===== src/rtl/alu_op_sequencer.sv =====
`default_nettype none
// ============================================================================
// Module      : alu_op_sequencer
// Description : Initiator side of an 8-bit ALU interface. Accepts operation
//               commands over a valid/ready handshake, drives registered
//               A/B/SEL into the ALU, waits SETTLE_CYCLES edges, captures
//               OUT/V/C and returns them over a second valid/ready handshake.
//               Keeps an accumulator, sticky V/C flags and an op counter so
//               ALU operations can be chained without external glue.
// Revision    : 1.0 - initial release
// ----------------------------------------------------------------------------
// Parameters
//   SETTLE_CYCLES : edges from accept to capture, legal range 1..15
// Ports
//   clk, rst                    : clock (rising edge), async active-high reset
//   cmd_valid / cmd_ready       : command handshake
//   cmd_a, cmd_b, cmd_sel       : operands and ALU operation select
//   cmd_acc                     : use accumulator instead of cmd_a
//   cmd_wb                      : write result into accumulator on capture
//   alu_a, alu_b, alu_sel       : registered drive into the ALU
//   alu_out, alu_v, alu_c       : ALU result and flags
//   res_valid / res_ready       : result handshake
//   res_out, res_v, res_c       : captured result and flags
//   acc                         : accumulator
//   v_sticky, c_sticky          : OR of captured flags since last clear
//   sticky_clr                  : clear sticky flags
//   ops_done                    : completed operation count (wraps)
// ============================================================================
module alu_op_sequencer #(
    parameter int SETTLE_CYCLES = 1
) (
    input  logic       clk,
    input  logic       rst,
    input  logic       cmd_valid,
    output logic       cmd_ready,
    input  logic [7:0] cmd_a,
    input  logic [7:0] cmd_b,
    input  logic [1:0] cmd_sel,
    input  logic       cmd_acc,
    input  logic       cmd_wb,
    output logic [7:0] alu_a,
    output logic [7:0] alu_b,
    output logic [1:0] alu_sel,
    input  logic [7:0] alu_out,
    input  logic       alu_v,
    input  logic       alu_c,
    output logic       res_valid,
    input  logic       res_ready,
    output logic [7:0] res_out,
    output logic       res_v,
    output logic       res_c,
    output logic [7:0] acc,
    output logic       v_sticky,
    output logic       c_sticky,
    input  logic       sticky_clr,
    output logic [7:0] ops_done
);

    localparam logic [1:0] S_IDLE   = 2'd0;
    localparam logic [1:0] S_SETTLE = 2'd1;
    localparam logic [1:0] S_HOLD   = 2'd2;

    // Counter starts at SETTLE_CYCLES-1 so capture lands SETTLE_CYCLES edges
    // after the accept edge.
    localparam logic [3:0] C_SETTLE_LOAD = 4'(SETTLE_CYCLES - 1);

    logic [1:0] r_state;
    logic [3:0] r_cnt;
    logic       r_wb;
    logic       r_cmd_ready;
    logic [7:0] r_alu_a;
    logic [7:0] r_alu_b;
    logic [1:0] r_alu_sel;
    logic       r_res_valid;
    logic [7:0] r_res_out;
    logic       r_res_v;
    logic       r_res_c;
    logic [7:0] r_acc;
    logic       r_v_sticky;
    logic       r_c_sticky;
    logic [7:0] r_ops_done;

    logic       w_capture;

    assign w_capture = (r_state == S_SETTLE) && (r_cnt == 4'd0);

    always_ff @(posedge clk or posedge rst) begin
        if (rst) begin
            r_state     <= S_IDLE;
            r_cnt       <= 4'd0;
            r_wb        <= 1'b0;
            r_cmd_ready <= 1'b1;
            r_alu_a     <= 8'd0;
            r_alu_b     <= 8'd0;
            r_alu_sel   <= 2'd0;
            r_res_valid <= 1'b0;
            r_res_out   <= 8'd0;
            r_res_v     <= 1'b0;
            r_res_c     <= 1'b0;
            r_acc       <= 8'd0;
            r_v_sticky  <= 1'b0;
            r_c_sticky  <= 1'b0;
            r_ops_done  <= 8'd0;
        end else begin
            case (r_state)
                S_IDLE: begin
                    if (cmd_valid) begin
                        // Accumulator operand is the value before this op's
                        // own write-back.
                        r_alu_a     <= cmd_acc ? r_acc : cmd_a;
                        r_alu_b     <= cmd_b;
                        r_alu_sel   <= cmd_sel;
                        r_wb        <= cmd_wb;
                        r_cnt       <= C_SETTLE_LOAD;
                        r_cmd_ready <= 1'b0;
                        r_state     <= S_SETTLE;
                    end
                end
                S_SETTLE: begin
                    if (r_cnt != 4'd0) begin
                        r_cnt <= r_cnt - 4'd1;
                    end else begin
                        r_res_out   <= alu_out;
                        r_res_v     <= alu_v;
                        r_res_c     <= alu_c;
                        r_res_valid <= 1'b1;
                        r_ops_done  <= r_ops_done + 8'd1;
                        if (r_wb) begin
                            r_acc <= alu_out;
                        end
                        r_state <= S_HOLD;
                    end
                end
                S_HOLD: begin
                    if (res_ready) begin
                        r_res_valid <= 1'b0;
                        r_cmd_ready <= 1'b1;
                        r_state     <= S_IDLE;
                    end
                end
                default: begin
                    r_res_valid <= 1'b0;
                    r_cmd_ready <= 1'b1;
                    r_state     <= S_IDLE;
                end
            endcase

            // A clear coincident with a capture takes effect first, so the
            // flags end up holding just the captured values.
            if (w_capture) begin
                r_v_sticky <= (r_v_sticky & ~sticky_clr) | alu_v;
                r_c_sticky <= (r_c_sticky & ~sticky_clr) | alu_c;
            end else if (sticky_clr) begin
                r_v_sticky <= 1'b0;
                r_c_sticky <= 1'b0;
            end
        end
    end

    assign cmd_ready = r_cmd_ready;
    assign alu_a     = r_alu_a;
    assign alu_b     = r_alu_b;
    assign alu_sel   = r_alu_sel;
    assign res_valid = r_res_valid;
    assign res_out   = r_res_out;
    assign res_v     = r_res_v;
    assign res_c     = r_res_c;
    assign acc       = r_acc;
    assign v_sticky  = r_v_sticky;
    assign c_sticky  = r_c_sticky;
    assign ops_done  = r_ops_done;

endmodule
`default_nettype wire

===== config.mk =====
export PLATFORM = ihp-sg13g2
export DESIGN_NAME = alu_op_sequencer
export DESIGN_NICKNAME = d
export VERILOG_FILES = /design/src/rtl/alu_op_sequencer.sv
export SDC_FILE = /design/constraint.sdc
export NUM_CORES = 1
export LEC_CHECK = 0
export ABC_AREA = 1
export BUFFER_PORTS_ARGS = -buffer_cell sg13g2_buf_1
export CORE_MARGIN = 22
export CORE_UTILIZATION = 45
export CTS_BUF_LIST = sg13g2_buf_4 sg13g2_buf_8 sg13g2_buf_16
export DETAILED_ROUTE_END_ITERATION = 8
export PLACE_DENSITY = 0.7
export SYNTH_ARGS = -nofsm -noshare
export SYNTH_HDL_FRONTEND = slang
export SYNTH_SLANG_ARGS = --single-unit

===== constraint.sdc =====
create_clock -name clk -period 1.5 [get_ports clk]
set_input_delay 0.075 -clock clk [delete_from_list [all_inputs] [get_ports clk]]
set_output_delay 0.075 -clock clk [all_outputs]
set_load 0.05 [all_outputs]

==> results.cfg, run 1 <==
[detailed_routing]
wl_mm = 7.79
drc_errors = 0
firstDrtPassIters = 4
first_iter_violations = 81
routed_via_density = 5.29
ant_nets = 0
vias = 1704
avgRoutedWirePerCell_um = 24.2

[global_route]
grt_busiest_layer = Metal2
grt_pass1_wl_mm = 11.8
grtUsagemetal4_pct = 0
gr-usage-metal2_pct = 14.4
global_route.usage.metal3_pct = 8.43
grt_pass1_vias = 1796
antenna_found_initial = 0
grt_overflow = 0
grt_max_degree = 9
grtUsageTotal_pct = 5.51

[job]
cap_violations = 0

[timing]
setup_viol = 0
tns_ps = 0
min_period_ps = 1100
fin_crit_sh_pct = 73.3
tightest_slew_ps = 299
drv_fanout = 0
finalHoldViolCount = 0
slew_viol_final = 0
holdWs_ps = 20.6
relSlewSlack_pct = 88.1
rsz0062_at_grt = false
max_freq_mhz = 909
finalClockSkew_ps = 2.72

[floorplan]
num_io_pins = 83
taps = 0
die_y_um = 141
dieArea_um2 = 19800
core-area_um2 = 9120
start_util_pct = 46.1
std_cell_rows = 25
die_x_um = 141

[layout]
layout.nets = 358
utilization_pct = 54.9
drive_gt1_share_pct = 5.90
nFillCells = 517
syn_to_final_growth_pct = 19.1
num_antenna_cells = 0

[clock_network]
clock_latency_ps = 230
clock_path_buffers = 2
clk_pin_slew_ps = 50
cts_buffers = 9
cts-resized-gates = 0
h-tree-depth = 3
cts_root_buf = buf_4
cts_tree = built
postCtsSetupBuffers = 0
cts.sinks = 55

[run_status]
run_status = finished, final reports clean

[power]
power.density_nw_per_um2 = 1150
leakage_nw = 277
peakVddDrop_uv = 7770

[worst_setup_path]
start_kind = register
reg2reg_from = r_cnt[0]
cp.required_ps = 1600
critical_path.max_fanout = 8
critPathCaptureType = register
cp_data_arrival_time_ps = 1200
path_class = register to register
startpoint = r_cnt[0]
r2r_cells = 5
ff2ff_setup_slack_ps = 400

[synthesis]
synth_area_leaders = dfrbpq_1 64%, o21ai_1 9.1%, nand2_1 5.5%
syn-cell-area_um2 = 4200
yosysMostFrequentCell = dfrbpq_1
ys_seq_area_share_pct = 64.1
yosysTopAreaCell = dfrbpq_1
synth_nets = 251
synth_common_cells = 55 x dfrbpq_1, 42 x o21ai_1, 32 x nand2_1
synth-seq-cells = 55
synthFlopType = dfrbpq_1
yosysUniqueCellTypes = 24
syn-instance-count = 216
synth-warning-count = 1
synth_top_area_share_pct = 64.1
avgSynthCellArea_um2 = 19.4

[min_path]
hold_depth = 3
min_from = alu_c
hold_class = primary input to register

[placed_design]
io_buffers = 82
dp_hpwl_mm = 6.47
place_congestion = 0.562
==> registers in the layout (all words and copies together) (netlist names) <==
name and count:
acc 8, alu_a 8, alu_b 8, alu_sel 2
c_sticky 1, cmd_ready 1, ops_done 8, r_cnt 4
r_state 2, r_wb 1, res_c 1, res_out 8
res_v 1, res_valid 1, v_sticky 1
==> path summary, 6_finish.rpt <==
path / to
setup reg to reg: res_out[0]
min in group asynchronous: alu_b[4]
setup / recovery: res_out[0]
hold reg to reg: alu_a[2]
hold / removal: c_sticky
max in group asynchronous: ops_done[1]
==> stage by stage <==
| step | setup slack, ps | area (µm²) | cells | total power, mW |
|---|---|---|---|---|
| floorplan | 254 | 4200 | 216 | 4.79 |
| global placement | 451 | 4850 | 311 | 5.27 |
| detailed placement | 395 | 4850 | 311 | 5.30 |
| CTS | 395 | 5000 | 322 | 5.81 |
| global route | 280 | 5000 | 322 | 6.02 |
| finish | 400 | 5000 | 322 | 5.74 |
==> worst max-delay path: stages, from the launching register on <==
cell	delay [ps]
dfrbpq_1	230
nor3_2	140
nand3_1	180
buf_1	160
buf_1	150
o21ai_1	110
==> layout by cell type, fill, tap and decap left out <==
cell type      count
o21ai_1           42
buf_4              9
nand3_1            8
nand4_1            1
nor2_2             2
inv_4              1
dfrbpq_1          55
nor3_1             3
buf_2              3
xor2_1             2
and3_1             1
mux2_1            11
nor2_1             4
a21oi_1            3
nor2b_1            1
nor3_2             2
xnor2_1            4
dlygate4sd3_1      1
nand2_1           32
nor2b_2            1
nand2b_1          11
nand2_2            1
buf_1            100
inv_1             24
==> area by class of cell <==
class                           instances  area [µm²]  area share [%]
Timing Repair Buffer                  104         769            15.4
Clock inverter                          1        5.44           0.109
Inverter                               24         136            2.72
Sequential cell                        55        2690            53.9
Multi-Input combinational cell        129        1270            25.3
Clock buffer                            9         131            2.61
==> metal layers <==
metal | up-vias | wire [µm]
Metal5 | - | 0
Metal4 | 0 | 115
Metal3 | 10 | 3410
Metal2 | 736 | 4260
Metal1 | 958 | -
==> power by group <==
part	internal, mW	total (mW)	switching [mW]
Clock	0.223	0.508	0.285
Combinational	0.579	2.11	1.53
Sequential	2.88	3.13	0.245
==> repair_timing <==
| item | in CTS | in global routing |
|---|---|---|
| hold buffers | 1 | 0 |
| endpoints found under the setup margin | 0 | 0 |
| endpoints found under the hold margin | 1 | 0 |
==> cells by family after synthesis <==
logic type / Yosys count / synth area share, %
and+or+nand+nor: 67 / 13.6
DFF: 55 / 64.1
AOI/OAI and AO/OA: 45 / 9.72
buffers and inverters: 32 / 5.70
muxes: 11 / 4.75
xor gates and xnor gates: 6 / 2.07
(Power assumes the default switching activity.)
==> inputs of run 2 (changes only) <==
--- a/config.mk
+++ b/config.mk
@@ -5,13 +5,13 @@
 export SDC_FILE = /design/constraint.sdc
 export NUM_CORES = 1
 export LEC_CHECK = 0
-export ABC_AREA = 1
+export ABC_AREA = 0
 export BUFFER_PORTS_ARGS = -buffer_cell sg13g2_buf_1
 export CORE_MARGIN = 22
 export CORE_UTILIZATION = 45
 export CTS_BUF_LIST = sg13g2_buf_4 sg13g2_buf_8 sg13g2_buf_16
 export DETAILED_ROUTE_END_ITERATION = 8
-export PLACE_DENSITY = 0.7
+export PLACE_DENSITY = 0.73
 export SYNTH_ARGS = -nofsm -noshare
 export SYNTH_HDL_FRONTEND = slang
 export SYNTH_SLANG_ARGS = --single-unit
==> constraint.sdc (replaced) <==
create_clock -name clk -period 1 [get_ports clk]
set_input_delay 0.05 -clock clk [delete_from_list [all_inputs] [get_ports clk]]
set_output_delay 0.05 -clock clk [all_outputs]
set_load 0.05 [all_outputs]
==> results.cfg, run 2 <==
[run_status]
run_status = finished, final reports clean

[worst_setup_path]
start_kind = register
cp_data_arrival_time_ps = 1090
path_cells = nor4_2 > buf_4 > nand4_1 > xnor2_1
worst_path_dominant_cell_family = simple AND/OR/NAND/NOR gates
startpoint = r_cnt[2]
critPathCaptureType = register
ff2ff_setup_slack_ps = 30
reg2reg_from = r_cnt[2]
reg2reg_to = ops_done[3]
path_class = register to register
critPathCapture = ops_done[3]
cp.required_ps = 1120
r2r_cells = 4
slowest_stage = nor4_2
cp_slowest_stage_delay_ps = 220
crit_cells = 4
critical_path.max_fanout = 8
path_buf_inv = 1

[timing]
finalClockSkew_ps = 7.31
rsz0062_at_grt = true
holdWs_ps = 18.8
max_freq_mhz = 1030
finalHoldViolCount = 0
relSlewSlack_pct = 90.1
fin_crit_sh_pct = 96.8
tns_ps = 0
setup_viol = 0
slew_viol_final = 0
min_period_ps = 968
tightest_slew_ps = 249
drv_fanout = 0

[layout]
drive_gt1_share_pct = 11.6
utilization_pct = 59.3
layout.cells.non_filler = 303
layout.nets = 333
syn_to_final_growth_pct = 28.3
num_antenna_cells = 0
mostFrequentLayoutCell = buf_1
layout_common_cells = 92 x buf_1, 52 x dfrbpq_1, 43 x mux2_1

[synthesis]
ys_seq_area_share_pct = 63.6
synth_nets = 206
synthFlopType = dfrbpq_1
synth-warning-count = 1
avgSynthCellArea_um2 = 24.8
synth_top_area_share_pct = 63.6
syn-cell-area_um2 = 4240
synth_area_leaders = dfrbpq_1 64%, mux2_1 18%, o21ai_1 1.9%
synth-seq-cells = 55
synth_common_cells = 55 x dfrbpq_1, 43 x mux2_1, 9 x inv_1, 9 x o21ai_1, 8 x nand3_1
yosysUniqueCellTypes = 28
yosysTopAreaCell = dfrbpq_1
yosysMostFrequentCell = dfrbpq_1
syn-instance-count = 171

[floorplan]
std_cell_rows = 25
taps = 0
dieArea_um2 = 19900
num_io_pins = 83
die_y_um = 141
start_util_pct = 46.3
core-area_um2 = 9160
die_x_um = 141

[detailed_routing]
drc_errors = 0
first_iter_violations = 79
firstDrtPassIters = 4
wl_mm = 8.61
routed_via_density = 5.59
ant_nets = 0
vias = 1693
avgRoutedWirePerCell_um = 28.4

[clock_network]
clk_pin_slew_ps = 50
h-tree-depth = 3
clock_latency_ps = 230
cts_tree = built
cts_root_buf = buf_4
cts.sinks = 55
clock_path_buffers = 2
cts_buffers = 9

[placed_design]
dp_hpwl_mm = 6.77
placedCellCount = 269
place_congestion = 0.564
io_buffers = 82

[global_route]
grt_overflow = 0
grt_pass1_vias = 1812
grt_max_degree = 9
antenna_found_initial = 0
grtUsageTotal_pct = 5.91
grt_pass1_wl_mm = 12.6

[min_path]
hold_class = primary input to register

[power]
peakVddDrop_uv = 17100
leakage_nw = 270
power.density_nw_per_um2 = 1750

[job]
cap_violations = 0
==> run 2: cell types whose count changed after synthesis, moves of 3 or more <==
cell | previous run | this run
mux2_2 | 0 | 3
mux2_1 | 11 | 43
nor4_1 | 0 | 3
nand2b_1 | 11 | 1
nor2_1 | 4 | 1
o21ai_1 | 42 | 9
nand4_1 | 1 | 4
inv_1 | 23 | 9
nand2_1 | 32 | 5
==> run 2: metal layers <==
layer / up-vias / track usage [%] / wire (µm)
Metal1: 911 / - / -
Metal2: 770 / 13.9 / 4300
Metal3: 12 / 10.2 / 4250
Metal4: 0 / 0 / 56
Metal5: - / 0 / 0
==> run 2: repair_timing <==
action,4_1_cts,5_1_grt
resized for setup,1,6
setup buffers,0,2
pin swaps,0,2
hold buffers,10,6
hold endpoints to repair,9,7
endpoints found under the setup margin,2,34
==> run 2: kinds of logic (layout without fill, tap and decap cells) <==
| kind of cell | after synthesis | count (layout) | share of synthesized area, % |
|---|---|---|---|
| DFF | 55 | 55 | 63.6 |
| muxes | 46 | 46 | 19.8 |
| and+or+nand+nor | 33 | 33 | 7.71 |
| buffers and inverters | 15 | 147 | 3.00 |
| AOI/OAI and AO/OA | 14 | 14 | 3.17 |
| xor gates and xnor gates | 8 | 8 | 2.74 |
==> run 2: through the flow <==
| stage | power, mW | setup slack (ps) | instance area [µm²] |
|---|---|---|---|
| final | 9.51 | 31.8 | 5440 |
| after floorplan | 7.68 | -28.5 | 4260 |
| after global routing | 9.91 | -32.8 | 5440 |
| after CTS | 9.49 | 17.3 | 5310 |
| after global placement | 8.56 | 46.0 | 4970 |
| after detailed placement | 8.63 | 5.35 | 4970 |
==> run 2: report_power, final <==
| part | switching (mW) | internal, mW |
|---|---|---|
| registers | 0.419 | 4.37 |
| logic | 2.46 | 1.42 |
| clock network | 0.485 | 0.354 |
==> run 2: worst min-delay path by stage <==
stage | start | cells after the start | endpoint
finish | alu_out[6] | 2 | res_out[6]
global route | alu_out[6] | 2 | acc[6]
CTS | cmd_b[0] | 2 | alu_b[0]
detailed placement | sticky_clr | 2 | c_sticky
global placement | sticky_clr | 2 | c_sticky
floorplan | sticky_clr | 1 | c_sticky
==> run 2: area by class of cell <==
| cell class | count | area, µm² |
|---|---|---|
| inverters | 9 | 50.8 |
| flip-flops and latches | 55 | 2700 |
| clock buffers | 9 | 131 |
| fillers | 462 | 3730 |
| repair buffers | 122 | 1100 |
| clock inverters | 7 | 38.1 |
| multi-input cells | 101 | 1420 |
==> inputs of run 3 (changes only) <==
==> constraint.sdc (replaced) <==
create_clock -name clk -period 1 [get_ports clk]
set_input_delay 0.25 -clock clk [delete_from_list [all_inputs] [get_ports clk]]
set_output_delay 0.25 -clock clk [all_outputs]
set_load 0.05 [all_outputs]
==> results.cfg, run 3 (synthesized netlist as in run 2, its figures left out) <==
[clock_network]
clock_path_buffers = 2
clock_latency_ps = 240
clk_pin_slew_ps = 50
h-tree-depth = 3
cts.sinks = 55
hold_buffers = 0
cts_root_buf = buf_4
cts_buffers = 9
postCtsSetupBuffers = 0
cts_tree = built

[global_route]
antenna_found_initial = 0
grt_pass1_vias = 1764
grt_overflow = 0
grt_max_degree = 9
grtUsageTotal_pct = 5.79
grt_pass1_wl_mm = 12.3

[detailed_routing]
avgRoutedWirePerCell_um = 29.0
vias = 1590
routed_via_density = 5.60
first_iter_violations = 102
ant_nets = 0
wl_mm = 8.23
firstDrtPassIters = 4
drc_errors = 0

[worst_setup_path]
path_buf_inv = 0
slowest_stage = or4_1
r2r_cells = 3
path_class = register to register
cp.required_ps = 1120
cp_slowest_stage_delay_ps = 290
path_cells = or4_1 > nor4_1 > xor2_1
worst_path_dominant_cell_family = simple AND/OR/NAND/NOR gates
cp_data_arrival_time_ps = 1100
critPathCaptureType = register
crit_cells = 3
start_kind = register
critical_path.max_fanout = 5

[placed_design]
dp_hpwl_mm = 6.83
postPlaceCellArea_um2 = 5060
place_congestion = 0.566
dpl_worst_slack_ps = 32.2
io_buffers = 82
placedCellCount = 268

[job]
cap_violations = 0

[layout]
mostFrequentLayoutCell = buf_1
layout.nets = 314
layout_common_cells = 89 x buf_1, 52 x dfrbpq_1, 43 x mux2_1
syn_to_final_growth_pct = 23.6
utilization_pct = 57.2
drive_gt1_share_pct = 12.0
layout.cells.non_filler = 284
fin_area_um2 = 5240
num_antenna_cells = 0

[timing]
drv_fanout = 0
holdWs_ps = 157
relSlewSlack_pct = 90.1
setup_ws_ps = 18.5
max_freq_mhz = 1020
finalClockSkew_ps = 6.29
fin_crit_sh_pct = 98.2
tns_ps = 0
rsz0062_at_grt = true
setup_viol = 0
finalHoldViolCount = 0
min_period_ps = 982
tightest_slew_ps = 249
slew_viol_final = 0

[power]
p_clk_share_pct = 8.8
finalPower_mw = 9.43
peakVddDrop_uv = 12500
p_switching_mw = 3.32
pwr-share-comb_pct = 40.5
p_int_mw = 6.11
p_sw_share_pct = 35.2
leakage_nw = 275
power.density_nw_per_um2 = 1800
pwr-share-seq_pct = 50.8

[floorplan]
die_x_um = 141
num_io_pins = 83
std_cell_rows = 25
die_y_um = 141
taps = 0
start_util_pct = 46.3
core-area_um2 = 9160
dieArea_um2 = 19900

[min_path]
hold_class = primary input to register
hold_depth = 2

[run_status]
run_status = finished, final reports clean
run 3: cell types whose count changed in the layout (fill, tap and decap cells not counted):
cell / previous run / this run
and3_1: 0 / 1
buf_1: 92 / 89
buf_16: 0 / 1
buf_4: 11 / 12
buf_2: 10 / 5
buf_8: 2 / 5
dlygate4sd3_1: 16 / 0
and3_2: 1 / 0
run 3: power by group through the flow:
stage               sequential (mW)  combinational, mW  clock [mW]
floorplan                      6.20               1.47           0
global placement               4.82               3.79           0
detailed placement             4.84               3.85           0
CTS                            4.81               3.85       0.850
global route                   4.89               4.03       0.930
finish                         4.79               3.82       0.826
run 3: worst paths after layout:
path	from	to	slack [ps]
min in group asynchronous	rst	res_out[7]	300
worst min register to register	ops_done[7]	ops_done[7]	290
worst max-delay path	r_cnt[0]	ops_done[6]	20
worst min-delay path	sticky_clr	c_sticky	160
worst max register to register	r_cnt[0]	ops_done[6]	20
max in group asynchronous	rst	alu_a[7]	390
run 3: layer usage:
layer / GRT usage [%] / wire length (µm)
Metal2: 14.1 / 4130
Metal3: 9.64 / 4010
Metal4: 0 / 92
Metal5: 0 / 0
run 3: area by class of cell:
| cell class | count | area [µm²] |
|---|---|---|
| repair buffers | 103 | 898 |
| multi-input cells | 101 | 1420 |
| flip-flops and latches | 55 | 2700 |
| clock inverters | 7 | 38.1 |
| clock buffers | 9 | 131 |
| fillers | 496 | 3920 |
| inverters | 9 | 50.8 |
run 3: what timing repair did:
action                                  in CTS  in global routing
pin swaps                                    0                  1
endpoints found under the setup margin       1                  7
cloned                                       0                  0
gates resized for setup                      1                  3
